==> config.mk <==
export PLATFORM = ihp-sg13g2
export DESIGN_NAME = mem_access_ctrl
export DESIGN_NICKNAME = d
export VERILOG_FILES = /design/src/rtl/mem_access_ctrl_pkg.sv /design/src/rtl/mem_wait_timer.sv /design/src/rtl/mem_access_ctrl.sv
export SDC_FILE = /design/constraint.sdc
export NUM_CORES = 1
export LEC_CHECK = 0
export ABC_AREA = 1
export BUFFER_PORTS_ARGS = -buffer_cell sg13g2_buf_2
export CAP_MARGIN = 15
export CORE_MARGIN = 25
export CORE_UTILIZATION = 45
export DETAILED_ROUTE_END_ITERATION = 7
export PLACE_DENSITY_LB_ADDON = 0.1
export SLEW_MARGIN = 20
export SYNTH_ARGS = -nofsm -noshare
export SYNTH_HDL_FRONTEND = slang
export SYNTH_SLANG_ARGS = --single-unit
==> constraint.sdc <==
create_clock -name clk_i -period 1.05 [get_ports clk_i]
set_clock_uncertainty 0.1 [all_clocks]
set_input_delay 0.1575 -clock clk_i [delete_from_list [all_inputs] [get_ports clk_i]]
set_output_delay 0.1575 -clock clk_i [all_outputs]
set_load 0.02 [all_outputs]
==> src/rtl/mem_access_ctrl_pkg.sv <==
// Shared definitions for the MEM-stage data memory access controller.
//   - controller state encoding
//   - default wait limit before a memory access is forced to complete
//   - address / data / register-index widths
//   - MEM/WB register layout
package mem_access_ctrl_pkg;

  typedef enum logic {
    IDLE = 1'b0,
    BUSY = 1'b1
  } macState_e;

  localparam int TIMEOUT_DEFAULT = 255;
  localparam int ADDR_W          = 32;
  localparam int DATA_W          = 32;
  localparam int REG_IDX_W       = 5;
  localparam int CNT_MIN_W       = 8;

  // MEM/WB register contents; an all-zero value is a bubble.
  typedef struct packed {
    logic                 regWrite;
    logic                 memtoReg;
    logic [DATA_W-1:0]    memRdata;
    logic [DATA_W-1:0]    aluData;
    logic [REG_IDX_W-1:0] regWaddr;
  } memWb_t;

  // Wait counter width: wide enough to reach TIMEOUT-1, never below 8 bits.
  function automatic int cntWidth(input int timeout);
    int w;
    w = $clog2(timeout);
    return (w > CNT_MIN_W) ? w : CNT_MIN_W;
  endfunction

endpackage

==> src/rtl/mem_wait_timer.sv <==
// Wait-cycle counter for an outstanding data memory access.
// Ports:
//   clk_i   - clock
//   start_i - asynchronous active-low reset
//   clr     - restart the count at zero (access being issued)
//   en      - count one more cycle spent waiting without acknowledge
//   tc      - count has reached TIMEOUT-1 (last cycle allowed to wait)
module mem_wait_timer #(
  parameter int TIMEOUT = 255,
  parameter int CNT_W   = 8
) (
  input  logic clk_i,
  input  logic start_i,
  input  logic clr,
  input  logic en,
  output logic tc
);

  logic [CNT_W-1:0] count;

  always_ff @(posedge clk_i or negedge start_i) begin
    if (!start_i) begin
      count <= '0;
    end else if (clr) begin
      count <= '0;
    end else if (en) begin
      count <= count + 1'b1;
    end
  end

  assign tc = (count == CNT_W'(TIMEOUT - 1));

endmodule

==> src/rtl/mem_access_ctrl.sv <==
// MEM-stage data memory access controller.
// Issues one memory request per load/store, stalls the pipeline until the
// memory acknowledges (or a wait limit expires) and produces the MEM/WB
// register. Misaligned accesses and timeouts raise a sticky error flag.
// Ports:
//   clk_i, start_i                  - clock, asynchronous active-low reset
//   RegWrite_i..RegWaddr_i          - EX/MEM register contents
//   mem_ack_i, mem_rdata_i          - memory completion strobe and read data
//   mem_req_o..mem_wdata_o          - memory request, held until completion
//   stall_o                         - freeze EX/MEM and upstream this cycle
//   RegWrite_o..RegWaddr_o          - MEM/WB register
//   err_o                           - sticky misalignment / timeout flag
module mem_access_ctrl
  import mem_access_ctrl_pkg::*;
#(
  parameter int TIMEOUT = TIMEOUT_DEFAULT
) (
  input  logic                 clk_i,
  input  logic                 start_i,
  input  logic                 RegWrite_i,
  input  logic                 MemtoReg_i,
  input  logic                 MemRead_i,
  input  logic                 MemWrite_i,
  input  logic [ADDR_W-1:0]    ALUdata_i,
  input  logic [DATA_W-1:0]    MemWdata_i,
  input  logic [REG_IDX_W-1:0] RegWaddr_i,
  input  logic                 mem_ack_i,
  input  logic [DATA_W-1:0]    mem_rdata_i,
  output logic                 mem_req_o,
  output logic                 mem_we_o,
  output logic [ADDR_W-1:0]    mem_addr_o,
  output logic [DATA_W-1:0]    mem_wdata_o,
  output logic                 stall_o,
  output logic                 RegWrite_o,
  output logic                 MemtoReg_o,
  output logic [DATA_W-1:0]    MemRdata_o,
  output logic [DATA_W-1:0]    ALUdata_o,
  output logic [REG_IDX_W-1:0] RegWaddr_o,
  output logic                 err_o
);

  localparam int CNT_W = cntWidth(TIMEOUT);

  macState_e state, stateNext;
  logic      access, aligned, issue, done, timeout;
  logic      stall, timerClr, timerEn, timerTc;
  memWb_t    memWb;

  // EX/MEM copy captured when the access is issued
  logic                 regWrite_p0;
  logic                 memtoReg_p0;
  logic [REG_IDX_W-1:0] regWaddr_p0;

  assign access  = MemRead_i | MemWrite_i;
  assign aligned = (ALUdata_i[1:0] == 2'b00);
  assign issue   = (state == IDLE) & access & aligned;
  // Acknowledge wins over a timeout landing in the same cycle.
  assign timeout = timerTc & ~mem_ack_i;
  assign done    = (state == BUSY) & (mem_ack_i | timeout);

  mem_wait_timer #(
    .TIMEOUT (TIMEOUT),
    .CNT_W   (CNT_W)
  ) uTimer (
    .clk_i   (clk_i),
    .start_i (start_i),
    .clr     (timerClr),
    .en      (timerEn),
    .tc      (timerTc)
  );

  always_comb begin
    stateNext = state;
    stall     = 1'b0;
    timerClr  = 1'b0;
    timerEn   = 1'b0;
    unique case (state)
      IDLE: begin
        if (access && aligned) begin
          stateNext = BUSY;
          stall     = 1'b1;
          timerClr  = 1'b1;
        end
      end
      BUSY: begin
        if (mem_ack_i || timeout) begin
          stateNext = IDLE;
        end else begin
          stall   = 1'b1;
          timerEn = 1'b1;
        end
      end
      default: stateNext = IDLE;
    endcase
  end

  // While reset is held the pipeline must not be frozen, even though an
  // aligned access may still be presented on the EX/MEM inputs.
  assign stall_o = stall & start_i;

  // ---- EX/MEM capture (no reset: only read after an issue) ----
  always_ff @(posedge clk_i) begin
    if (issue) begin
      regWrite_p0 <= RegWrite_i;
      memtoReg_p0 <= MemtoReg_i;
      regWaddr_p0 <= RegWaddr_i;
    end
  end

  // ---- memory request and MEM/WB register ----
  always_ff @(posedge clk_i or negedge start_i) begin
    if (!start_i) begin
      state       <= IDLE;
      mem_req_o   <= 1'b0;
      mem_we_o    <= 1'b0;
      mem_addr_o  <= '0;
      mem_wdata_o <= '0;
      memWb       <= '0;
      err_o       <= 1'b0;
    end else begin
      state <= stateNext;
      if (issue) begin
        mem_req_o   <= 1'b1;
        mem_we_o    <= MemWrite_i;
        mem_addr_o  <= ALUdata_i;
        mem_wdata_o <= MemWdata_i;
        memWb       <= '0;
      end else if (state == IDLE) begin
        // Non-access or misaligned access: single-cycle pass-through; a
        // misaligned access must not write back.
        memWb.regWrite <= RegWrite_i & ~access;
        memWb.memtoReg <= MemtoReg_i;
        memWb.memRdata <= '0;
        memWb.aluData  <= ALUdata_i;
        memWb.regWaddr <= RegWaddr_i;
        if (access) begin
          err_o <= 1'b1;
        end
      end else if (done) begin
        mem_req_o      <= 1'b0;
        memWb.regWrite <= regWrite_p0;
        memWb.memtoReg <= memtoReg_p0;
        memWb.memRdata <= (mem_ack_i && !mem_we_o) ? mem_rdata_i : '0;
        memWb.aluData  <= mem_addr_o;
        memWb.regWaddr <= regWaddr_p0;
        if (!mem_ack_i) begin
          err_o <= 1'b1;
        end
      end else begin
        memWb <= '0;
      end
    end
  end

  assign RegWrite_o = memWb.regWrite;
  assign MemtoReg_o = memWb.memtoReg;
  assign MemRdata_o = memWb.memRdata;
  assign ALUdata_o  = memWb.aluData;
  assign RegWaddr_o = memWb.regWaddr;

endmodule

Yosys cells after proc, flatten, opt, wreduce, memory -nomap -nowiden
Index checks and enable logic that the tools add are counted.
{"block": "op_classes", "n_addsub": 1, "eq_ne": 3, "mux": 18, "n_bitwise": 12, "reduce_logical": 11}
{"cell": "71-bit two-way mux", "count": 3}
{"cell": "32-bit two-way mux", "count": 1}
{"cell": "8-bit two-way mux", "count": 2}
{"cell": "1-bit two-way mux", "count": 11}
{"cell": "8-bit by 1-bit adder with 8-bit output (second input constant)", "count": 1}
{"cell": "8-bit == test (second input constant)", "count": 1}
{"cell": "2-bit nonzero test", "count": 4}
{"cell": "1-bit AND", "count": 6}
{"cell": "1-bit NOT", "count": 4}
{"cell": "4-bit AND reduction", "count": 1}
{"cell": "1-bit logical AND", "count": 2}
{"cell": "2-bit logical NOT", "count": 1}
{"cell": "2-bit by 1-bit != test with 1-bit output (second input constant)", "count": 1}
{"cell": "2-bit != test (second input constant)", "count": 1}
{"cell": "1-bit bitwise OR", "count": 2}
{"cell": "1-bit one-hot mux with 2 select lines", "count": 1}
{"cell": "2-bit AND reduction", "count": 1}
{"cell": "1-bit logical NOT", "count": 1}
{"cell": "1-bit logical OR", "count": 1}
{"block": "totals", "register_bits": 154, "output_inout_bits": 139, "elab_cells": 60}

Longest topological paths before layout
Gate-level depths: netlist of run 1.
{"block": "logic_depth", "depth_word": 7, "depth_mapped": 11}

Modules after synthesis
A second synthesis of run 1 with hierarchy kept.
{"block": "unflattened", "hier_cells": 645, "hier_area_um2": 11443.4}
{"mod": "mem_access_ctrl", "n_inst": 1, "cells_each": 597, "area_per_inst_um2": 10706.8}
{"mod": "mem_wait_timer", "n_inst": 1, "cells_each": 48, "area_per_inst_um2": 736.6}

Worst setup path before layout of run 1
No wires, ideal clock.
{"block": "synth_timing", "path_type": "register -> register", "from": "register uTimer.count[6]", "to": "register memWb (netlist bit MemRdata_o[12])", "setup_ns": 0.116, "arrival_time_ns": 0.817, "path_slack_ns": 0.017, "stages_incl_launch_ff": 11, "n_path_buf": 2, "path_cell_list": "dfrbpq_1 -> nand2_1 -> nor2_2 -> nand2_2 -> nand2_2 -> nand2_2 -> inv_8 -> buf_16 -> buf_16 -> nand3_1 -> inv_1"}
{"block": "synth_via", "elab_chain_len": 7}
{"element": "start, declared", "line_no": "mem_wait_timer.sv:19", "rtl": "logic [CNT_W-1:0] count;"}
{"element": "start signal, assigned", "line_no": "mem_wait_timer.sv:27", "rtl": "count <= count + 1'b1;"}
{"element": "8-bit == test", "line_no": "mem_wait_timer.sv:31", "rtl": "assign tc = (count == CNT_W'(TIMEOUT - 1));"}
{"element": "1-bit AND", "line_no": "mem_access_ctrl.sv:58", "rtl": "assign timeout = timerTc & ~mem_ack_i;"}
{"element": "1-bit bitwise OR", "line_no": "mem_access_ctrl.sv:59", "rtl": "assign done = (state == BUSY) & (mem_ack_i | timeout);"}
{"element": "1-bit AND", "line_no": "mem_access_ctrl.sv:59"}
{"element": "71-bit two-way mux", "line_no": "mem_access_ctrl.sv:139", "rtl": "end else if (done) begin"}
{"element": "71-bit two-way mux", "line_no": "mem_access_ctrl.sv:128", "rtl": "end else if (state == IDLE) begin"}
{"element": "71-bit two-way mux", "line_no": "mem_access_ctrl.sv:122", "rtl": "if (issue) begin"}
{"element": "end, declared", "line_no": "mem_access_ctrl.sv:47", "rtl": "memWb_t memWb;"}
Every way passes these cells.
A chain may end at the register's enable or synchronous reset.

Worst setup path in the final report of run 1
{"block": "layout_timing", "from": "register uTimer.count[0]", "to": "output stall_o"}
{"block": "layout_via", "elab_chain_len": 6}
{"element": "8-bit == test", "line_no": "mem_wait_timer.sv:31"}
{"element": "1-bit AND", "line_no": "mem_access_ctrl.sv:58"}
{"element": "1-bit logical OR", "line_no": "mem_access_ctrl.sv:86", "rtl": "if (mem_ack_i || timeout) begin"}
{"element": "1-bit two-way mux", "line_no": "mem_access_ctrl.sv:86"}
{"element": "1-bit one-hot mux with 2 select lines", "line_no": "mem_access_ctrl.sv:77", "rtl": "unique case (state)"}
{"element": "via stall", "line_no": "mem_access_ctrl.sv:46", "rtl": "logic stall, timerClr, timerEn, timerTc;"}
{"element": "1-bit AND", "line_no": "mem_access_ctrl.sv:99", "rtl": "assign stall_o = stall & start_i;"}
{"element": "end, declared", "line_no": "mem_access_ctrl.sv:33", "rtl": "output logic stall_o,"}
The timed path passes the listed nets, and every way through them passes these cells.

==> reports/metrics.cfg, run 1 <==
[grt]
overflow = 0
grtUsagemetal2_pct = 25.8
grtUsagemetal3_pct = 13.6
antenna_found_initial = 0
grt.total_usage_pct = 9.55
grt_max_degree = 17
use_metal4_pct = 0.266
grt_pass1_wl_um = 45700
grt_most_used_layer = Metal2
grt_pass1_vias = 5874

[final_layout]
final_nets = 1114
final_cell_count_no_fill = 1010
layout_common_cells = 262 x buf_2, 149 x dfrbpq_1, 108 x dlygate4sd3_1, 68 x mux2_1, 65 x buf_8
final_common_cell = buf_2
num_antenna_cells = 0
multi_input_area_mm2 = 0.00316
drive_gt1_share_pct = 42.6
n_fill_cell = 926
seq_area_mm2 = 0.00755
post-route-util_pct = 76.3
area_growth_pct = 64.9

[sta]
setup_viol = 76
rsz0062_at_grt = yes
hold_viol_final = 0
relSlewSlack_pct = 90.6
setup_slack_ns = -0.338
max_freq_mhz = 721
post-route-min-period_ns = 1.39
fanout_violations = 1
final-max-slew-violation-count = 0
worstMarginPinSlew_ns = 0.236
period_share_pct = 132
fin_hold_ws_ns = 0.0488

[logic_synthesis]
ys_types = 25
yosys_warnings = 1
yosysSeqAreaShare_pct = 66.7
synth_top_flop_cell = dfrbpq_1
syn-cell-area_mm2 = 0.0113
synth_cells = 505
synth_area_leaders = dfrbpq_1 67%, mux2_1 11%, nand2_1 5.7%
yosysTopAreaCell = dfrbpq_1
yosysTopAreaCellShare_pct = 66.7
ys_seq_elements = 154
synth_area_per_cell_um2 = 22.4

[clock_network]
numCtsBuffers = 49
cts-root-buf = buf_8
clock-sinks = 154
worstSkewPairLatency_ns = 0.37
tritoncts = done
clkTransAtPathRegs_ns = 0.03
clockBufferDepth = 3
htreeDepth = 5

[die]
coreArea_mm2 = 0.0245
fp.dieH_um = 209
num_rows = 41
tapCellCount = 0
initial_core_util_pct = 46.2
die_w_um = 209
ioPinCount = 247
die_area_mm2 = 0.0435

[setup_path]
cp_data_required_time_ns = 0.79
worstSetupPathType = reg2out
cp.arrival_ns = 1.13
cp_max_fo = 2
endpoint_kind = output pin
cp-start-kind = register

[routing]
drt_first_iter_violations = 296
routedWlPerCell_um = 31.3
drc = 0
viasPerCell = 5.40
dr_wl_metal3_um = 12500
drt-metal2-wl_um = 18300
firstDrtPassIters = 4
dr_total_vias = 5449
wl_metal4_um = 719
routed_wirelength_um = 31600
postRouteAntennaNets = 0

[pwr]
leakage_nw = 583
peakVddDrop_uv = 14000
p_total_mw = 18.8
power.density_mw_per_mm2 = 1010

[placed_design]
numPlacedInstances = 839
hpwl_um = 22800
gp_congestion = 0.579
dp_slack_ns = -0.0603
port_buffers = 246

[min_path]
hp-class = in2async

[flow_run]
drv_cap = 0

[outcome]
violations = max-fanout violations, negative setup slack
status = finished, violations left

-- sequential cells by signal, indices dropped and copies added (netlist names), 5 cells and up --
| register | flops |
|---|---|
| ALUdata_o | 32 |
| MemRdata_o | 32 |
| mem_addr_o | 32 |
| mem_wdata_o | 32 |
| uTimer.count | 8 |
| RegWaddr_o | 5 |
| regWaddr_p0 | 5 |
-- layout make-up --
| cell class | count | share of cell area [%] |
|---|---|---|
| tie cells | 7 | 0.272 |
| inverters | 46 | 1.47 |
| clock inverters | 6 | 0.175 |
| clock buffers | 49 | 8.06 |
| repair buffers | 472 | 32.7 |
| flip-flops and latches | 154 | 40.5 |
| multi-input cells | 276 | 16.9 |
-- worst max-delay path, cell delays in order, from the launching register on --
cell,delay [ns]
dfrbpq_2,0.19
inv_4,0.03
nand2_2,0.03
nor2_2,0.03
nand2_2,0.04
buf_2,0.07
nand3_1,0.11
nand2_2,0.06
inv_2,0.03
nor2b_1,0.05
buf_2,0.11
-- where the power goes --
part | switching, mW | internal (mW)
registers | 0.360 | 9.02
clock network | 1.99 | 4.53
logic | 1.37 | 1.49
-- cell usage after synthesis, types with 2 or more instances --
master and instances:
o21ai_1 44, buf_8 4, nor3_1 2, nand2_2 7, buf_16 3, buf_1 4, nor2_2 5, a21oi_1 5
xnor2_1 4, nand3_1 40, nor2b_1 2, inv_1 41, buf_2 2, mux2_1 68, buf_4 15, nand2_1 89
dfrbpq_1 154, inv_2 3, nor2_1 7
-- per-layer routing --
layer / up-vias / part of all wire, %
Metal5: - / 0
Metal4: 0 / 2.3
Metal3: 110 / 40
Metal2: 2554 / 58
Metal1: 2785 / -
-- repair_timing --
item,CTS,global route
setup buffers,19,8
hold buffers,108,0
hold endpoints to repair,145,0
gates resized for setup,66,27
pin swaps,5,6
setup endpoints to repair,55,134
gates cloned,0,0
-- worst paths after layout --
check / slack (ns) / end / start / cells past startpoint
setup / recovery: -0.34 / stall_o / uTimer.count[0]$_DFFE_PN0P_ / 10
hold / removal: 0.05 / mem_wdata_o[23]$_DFFE_PN0P_ / start_i / 2
setup reg to reg: -0.16 / ALUdata_o[9]$_DFF_PN0_ / uTimer.count[3]$_DFFE_PN0P_ / 11
hold reg to reg: 0.18 / err_o$_DFFE_PN0P_ / err_o$_DFFE_PN0P_ / 1
max in group asynchronous: 0.39 / RegWaddr_o[2]$_DFF_PN0_ / start_i / 2
min in group clk_i: 0.10 / MemRdata_o[29]$_DFF_PN0_ / mem_ack_i / 5
-- per-stage QoR --
step | TNS [ns] | area [µm²]
after floorplan | 0 | 11400
after global placement | -2.06 | 14600
after detailed placement | -4.36 | 14600
after CTS | -7.65 | 18600
after global routing | -16.17 | 18700
final | -8.70 | 18700
-- kinds of logic (layout without fill, tap and decap cells) --
logic type / after synthesis / count (layout) / synth area share (%)
xor gates and xnor gates: 4 / 4 / 0.513
buffers and inverters: 74 / 573 / 6.80
other: 1 / 7 / 0.0641
AOI/OAI and AO/OA: 50 / 50 / 4.04
and+or+nand+nor: 154 / 154 / 11.0
muxes: 68 / 68 / 10.9
DFF: 154 / 154 / 66.7
(Power assumes the default switching activity.)
==> run 2: changes to the inputs <==
ABC_AREA = default   (was 1)
==> reports/metrics.cfg, run 2 <==
[sta]
final-max-slew-violation-count = 0
setup_slack_ns = -0.431
setup_viol = 54
period_share_pct = 141
fanout_violations = 1
worstMarginPinSlew_ns = 0.184
rsz0062_at_grt = yes
fin_hold_ws_ns = 0.0273
post-route-min-period_ns = 1.48
max_freq_mhz = 675
hold_viol_final = 0
relSlewSlack_pct = 92.7

[outcome]
status = finished, violations left
violations = max-fanout violations, negative setup slack

[pwr]
power.density_mw_per_mm2 = 1050
peakVddDrop_uv = 28000
power_frac_seq_pct = 50.0
intPower_mw = 15.1
leakage_nw = 555
netSwitchingFraction_pct = 19.7
netSwitchingPower_mw = 3.72
p_comb_share_pct = 15.4
clkPwrFrac_pct = 34.7
p_total_mw = 18.9

[setup_path]
cp-endpoint = stall_o
reg2reg_to = ALUdata_o[5]$_DFF_PN0_
path_buf_inv = 2
slowest_delay_ns = 0.18
worstSetupPathType = reg2out
slowest_stage = dfrbpq_1
endpoint_kind = output pin
reg2reg_slack_ns = -0.23
startpoint = uTimer.count[1]$_DFFE_PN0P_
rr_worst_depth = 9
cp_max_fo = 2
cp-start-kind = register
r2r_start = uTimer.count[1]$_DFFE_PN0P_
crit_family = simple AND/OR/NAND/NOR gates
cp.arrival_ns = 1.22
cp_cell_sequence = nand3_1 > nor4_2 > o21ai_1 > buf_8 > and2_2 > buf_4
cp_data_required_time_ns = 0.79
critical_path_depth = 6

[grt]
antenna_found_initial = 0
grt_pass1_vias = 5369
grt.total_usage_pct = 9.18
grt_max_degree = 17
grt_pass1_wl_um = 42600
overflow = 0

[final_layout]
drive_gt1_share_pct = 41.7
final_common_cell = buf_2
post-route-util_pct = 76.6
final_nets = 1045
layout_common_cells = 266 x buf_2, 153 x dfrbpq_1, 105 x dlygate4sd3_1, 69 x mux2_1, 58 x buf_8
area_growth_pct = 65.2
num_antenna_cells = 0

[logic_synthesis]
synth.area.mux_share_pct = 11.6
synth_area_leaders = dfrbpq_1 70%, mux2_1 12%, nor2_1 3.3%
synth_cells = 449
synth_xor_area_share_pct = 0.937
yosysSeqAreaShare_pct = 69.6
ys_seq_elements = 154
synth_simple_gate_area_share_pct = 11.7
ys_types = 29
yosys_warnings = 1
syn-cell-area_mm2 = 0.0108
synth_area_per_cell_um2 = 24.1
yosysTopAreaCellShare_pct = 69.6
synth_comb_area_leader = simple AND/OR/NAND/NOR gates
synthTopCellsByCount = 154 x dfrbpq_1, 69 x mux2_1, 49 x nor2_1, 39 x nor2b_1, 38 x a21oi_1
synth_top_flop_cell = dfrbpq_1
synth_compound_area_share_pct = 3.77
yosysTopAreaCell = dfrbpq_1
synth.most_common_cell = dfrbpq_1

[clock_network]
htreeDepth = 5
tritoncts = done
clkTransAtPathRegs_ns = 0.03
cts-root-buf = buf_8
clockBufferDepth = 3
worstSkewPairLatency_ns = 0.37
numCtsBuffers = 49
clock-sinks = 154

[routing]
routedWlPerCell_um = 31.3
firstDrtPassIters = 6
dr_total_vias = 5001
postRouteAntennaNets = 0
drc = 0
viasPerCell = 5.31
routed_wirelength_um = 29500
drt_first_iter_violations = 229

[min_path]
hp-class = in2async

[placed_design]
port_buffers = 246
hpwl_um = 20800
gp_congestion = 0.611

[die]
die_w_um = 205
fp.dieH_um = 205
ioPinCount = 247
num_rows = 40
tapCellCount = 0
die_area_mm2 = 0.0421
initial_core_util_pct = 46.4
coreArea_mm2 = 0.0234

[flow_run]
drv_cap = 0

-- run 2: what timing repair did --
item                                   4_1_cts  5_1_grt
pin swaps                                   22        5
setup buffers                                9        5
setup endpoints to repair                  119      119
endpoints found under the hold margin      141        0
resized for setup                           63       19
hold buffers                               105        0
-- run 2: worst register-to-register path: cells and delay by family, from the launching register on --
family	cells	stage delay, ns
buffers and inverters	5	0.42
AND/OR/NAND/NOR	3	0.30
flip-flops	1	0.18
AO/OA/AOI/OAI	1	0.15
-- run 2: layout make-up --
| cell class | instances | area [µm²] |
|---|---|---|
| clock inverter | 6 | 32.7 |
| tie | 7 | 50.8 |
| fill | 834 | 5460 |
| timing repair buffer | 455 | 5600 |
| multi-input combinational | 267 | 3160 |
| clock buffer | 49 | 1500 |
| inverter | 3 | 16.3 |
| sequential | 154 | 7550 |
-- run 2: how the worst min path moves through the flow --
stage / start / endpoint / slack (ns) / depth (start not counted)
global route: start_i / MemRdata_o[12]$_DFF_PN0_ / 0.005 / 2
detailed placement: mem_addr_o[0]$_DFFE_PN0P_ / mem_addr_o[0]$_DFFE_PN0P_ / 0.18 / 1
global placement: mem_addr_o[0]$_DFFE_PN0P_ / mem_addr_o[0]$_DFFE_PN0P_ / 0.18 / 1
floorplan: mem_rdata_i[0] / MemRdata_o[0]$_DFF_PN0_ / 0.14 / 1
CTS: start_i / MemRdata_o[12]$_DFF_PN0_ / 0.01 / 2
finish: start_i / MemRdata_o[12]$_DFF_PN0_ / 0.03 / 2
-- run 2: power groups by stage --
| stage | logic (mW) | registers (mW) | clock network, mW |
|---|---|---|---|
| final | 2.90 | 9.42 | 6.54 |
| after global routing | 3.10 | 9.49 | 6.84 |
| after CTS | 2.87 | 9.42 | 6.55 |
| after detailed placement | 2.45 | 9.47 | 0 |
| after global placement | 2.43 | 9.44 | 0 |
| after floorplan | 0.692 | 9.89 | 0 |
-- run 2: logic make-up (layout without fill, tap and decap cells) --
kind of cell,after synthesis,after routing
AO/OA/AOI/OAI,44,44
other,1,7
XOR/XNOR,7,7
AND/OR/NAND/NOR,147,147
flip-flops,154,154
multiplexers,69,69
buffers and inverters,27,513
-- run 2: metal layers --
metal   wire [µm]  track usage (%)  vias up  part of all wire (%)
Metal4        399                0        0                   1.4
Metal5          0                0        -                     0
Metal3      12200             13.6       57                    41
Metal1          -                -     2607                     -
Metal2      16900             24.3     2337                    57
-- run 2: stage by stage --
stage	instances	worst slack [ns]	TNS [ns]	cell area, µm²
final	941	-0.431	-5.51	17900
after CTS	940	-0.472	-8.10	17800
after global placement	772	-0.159	-11.17	14000
after detailed placement	772	-0.185	-13.12	14000
after global routing	941	-0.531	-9.22	17900
after floorplan	455	-0.0568	-0.0728	10900
==> run 3: changes to the inputs <==
CAP_MARGIN = default   (was 15)
RECOVER_POWER = 25   (was default)
==> reports/metrics.cfg, run 3 (synthesized netlist as in run 2, its figures left out) <==
[outcome]
status = finished, violations left
violations = max-fanout violations, negative setup slack

[pwr]
netSwitchingPower_mw = 3.72
netSwitchingFraction_pct = 19.7
power.density_mw_per_mm2 = 1050
p_comb_share_pct = 15.3
power_frac_seq_pct = 50.0
intPower_mw = 15.1
leakage_nw = 555
p_total_mw = 18.8
clkPwrFrac_pct = 34.7
peakVddDrop_uv = 28100

[routing]
wl_metal4_um = 381
drc = 0
drt_first_iter_violations = 239
routed_wirelength_um = 29400
dr_wl_metal3_um = 12200
drt-metal2-wl_um = 16900
postRouteAntennaNets = 0
dr_total_vias = 5027
top_layer = Metal4
viasPerCell = 5.34
firstDrtPassIters = 6
routedWlPerCell_um = 31.3

[die]
initial_core_util_pct = 46.4
ioPinCount = 247
fp.dieH_um = 205
die_area_mm2 = 0.0421
die_w_um = 205
num_rows = 40
tapCellCount = 0
coreArea_mm2 = 0.0234

[final_layout]
final_nets = 1045
final_common_cell = buf_2
area_growth_pct = 65.0
n_fill_cell = 839
seq_area_mm2 = 0.00755
drive_gt1_share_pct = 40.8
post-route-util_pct = 76.5
num_antenna_cells = 0
multi_input_area_mm2 = 0.00316
layout_common_cells = 259 x buf_2, 153 x dfrbpq_1, 105 x dlygate4sd3_1, 69 x mux2_1, 57 x buf_8

[sta]
max_freq_mhz = 676
finalSetupTns_ns = -5.44
worstMarginPinSlew_ns = 0.270
hold_viol_final = 0
fanout_violations = 1
post-route-min-period_ns = 1.48
setup_viol = 54
rsz0062_at_grt = yes
final-max-slew-violation-count = 0
period_share_pct = 141
setup_slack_ns = -0.429
relSlewSlack_pct = 89.2

[grt]
antenna_found_initial = 0
grt_max_degree = 17
grt.total_usage_pct = 9.18
grt_pass1_wl_um = 42600
grt_pass1_vias = 5369
overflow = 0

[clock_network]
htreeDepth = 5
clock-sinks = 154
clkTransAtPathRegs_ns = 0.03
numCtsBuffers = 49
tritoncts = done
clockBufferDepth = 3
worstSkewPairLatency_ns = 0.37
cts-root-buf = buf_8

[setup_path]
cp_max_fo = 2
cp.arrival_ns = 1.22
worstSetupPathType = reg2out
cp-start-kind = register
cp_data_required_time_ns = 0.79
endpoint_kind = output pin

[placed_design]
port_buffers = 246
hpwl_um = 20800
gp_congestion = 0.611

[min_path]
hp-class = in2async

[flow_run]
drv_cap = 0

## run 3: worst max-delay path, stage by stage, from the launching register on
cell      delay [ns]
dfrbpq_1        0.18
nand3_1         0.11
nor4_2          0.14
o21ai_1         0.14
buf_8           0.11
and2_2          0.08
buf_4           0.09
## run 3: power by group through the flow
stage | sequential, mW | clock [mW] | combinational [mW]
floorplan | 9.89 | 0 | 0.692
CTS | 9.42 | 6.55 | 2.87
detailed placement | 9.47 | 0 | 2.45
finish | 9.42 | 6.54 | 2.89
global route | 9.49 | 6.84 | 3.09
global placement | 9.44 | 0 | 2.43
## run 3: final timing paths
path                                        startpoint                     endpoint  slack [ns]  cells after the start
max                        uTimer.count[1]$_DFFE_PN0P_                      stall_o       -0.43                      6
min                                            start_i     MemRdata_o[30]$_DFF_PN0_        0.04                      3
max reg2reg                uTimer.count[1]$_DFFE_PN0P_       ALUdata_o[5]$_DFF_PN0_       -0.23                      9
min reg2reg                  mem_addr_o[0]$_DFFE_PN0P_    mem_addr_o[0]$_DFFE_PN0P_        0.18                      1
max in group asynchronous                      start_i  uTimer.count[7]$_DFFE_PN0P_        0.47                      4
min in group clk_i                           mem_ack_i         RegWrite_o$_DFF_PN0_        0.05                      4
## run 3: timing repair
action	4_1_cts	5_1_grt
resized for setup	63	19
setup buffers	9	5
setup endpoints to repair	119	119
pin swaps	22	5
endpoints found under the hold margin	141	0
hold buffers	105	0
## run 3: per-layer routing
metal	global-route usage, %	up-vias
Metal1	-	2607
Metal5	0	-
Metal4	0	0
Metal2	24.3	2360
Metal3	13.6	60
## run 3: area by class of cell
| class | count | area share (%) |
|---|---|---|
| Sequential cell | 154 | 42.2 |
| Timing Repair Buffer | 455 | 31.2 |
| Inverter | 3 | 0.0913 |
| Multi-Input combinational cell | 267 | 17.7 |
| Clock buffer | 49 | 8.41 |
| Tie cell | 7 | 0.284 |
| Clock inverter | 6 | 0.183 |
## run 3: per-stage QoR
step / instances / hold WS [ns] / worst slack, ns / area, µm²
final: 941 / 0.0403 / -0.429 / 17900
after global placement: 772 / 0.180 / -0.159 / 14000
after floorplan: 455 / 0.144 / -0.0568 / 10900
after detailed placement: 772 / 0.184 / -0.185 / 14000
after global routing: 941 / 0.00799 / -0.531 / 17900
after CTS: 940 / 0.0125 / -0.472 / 17800
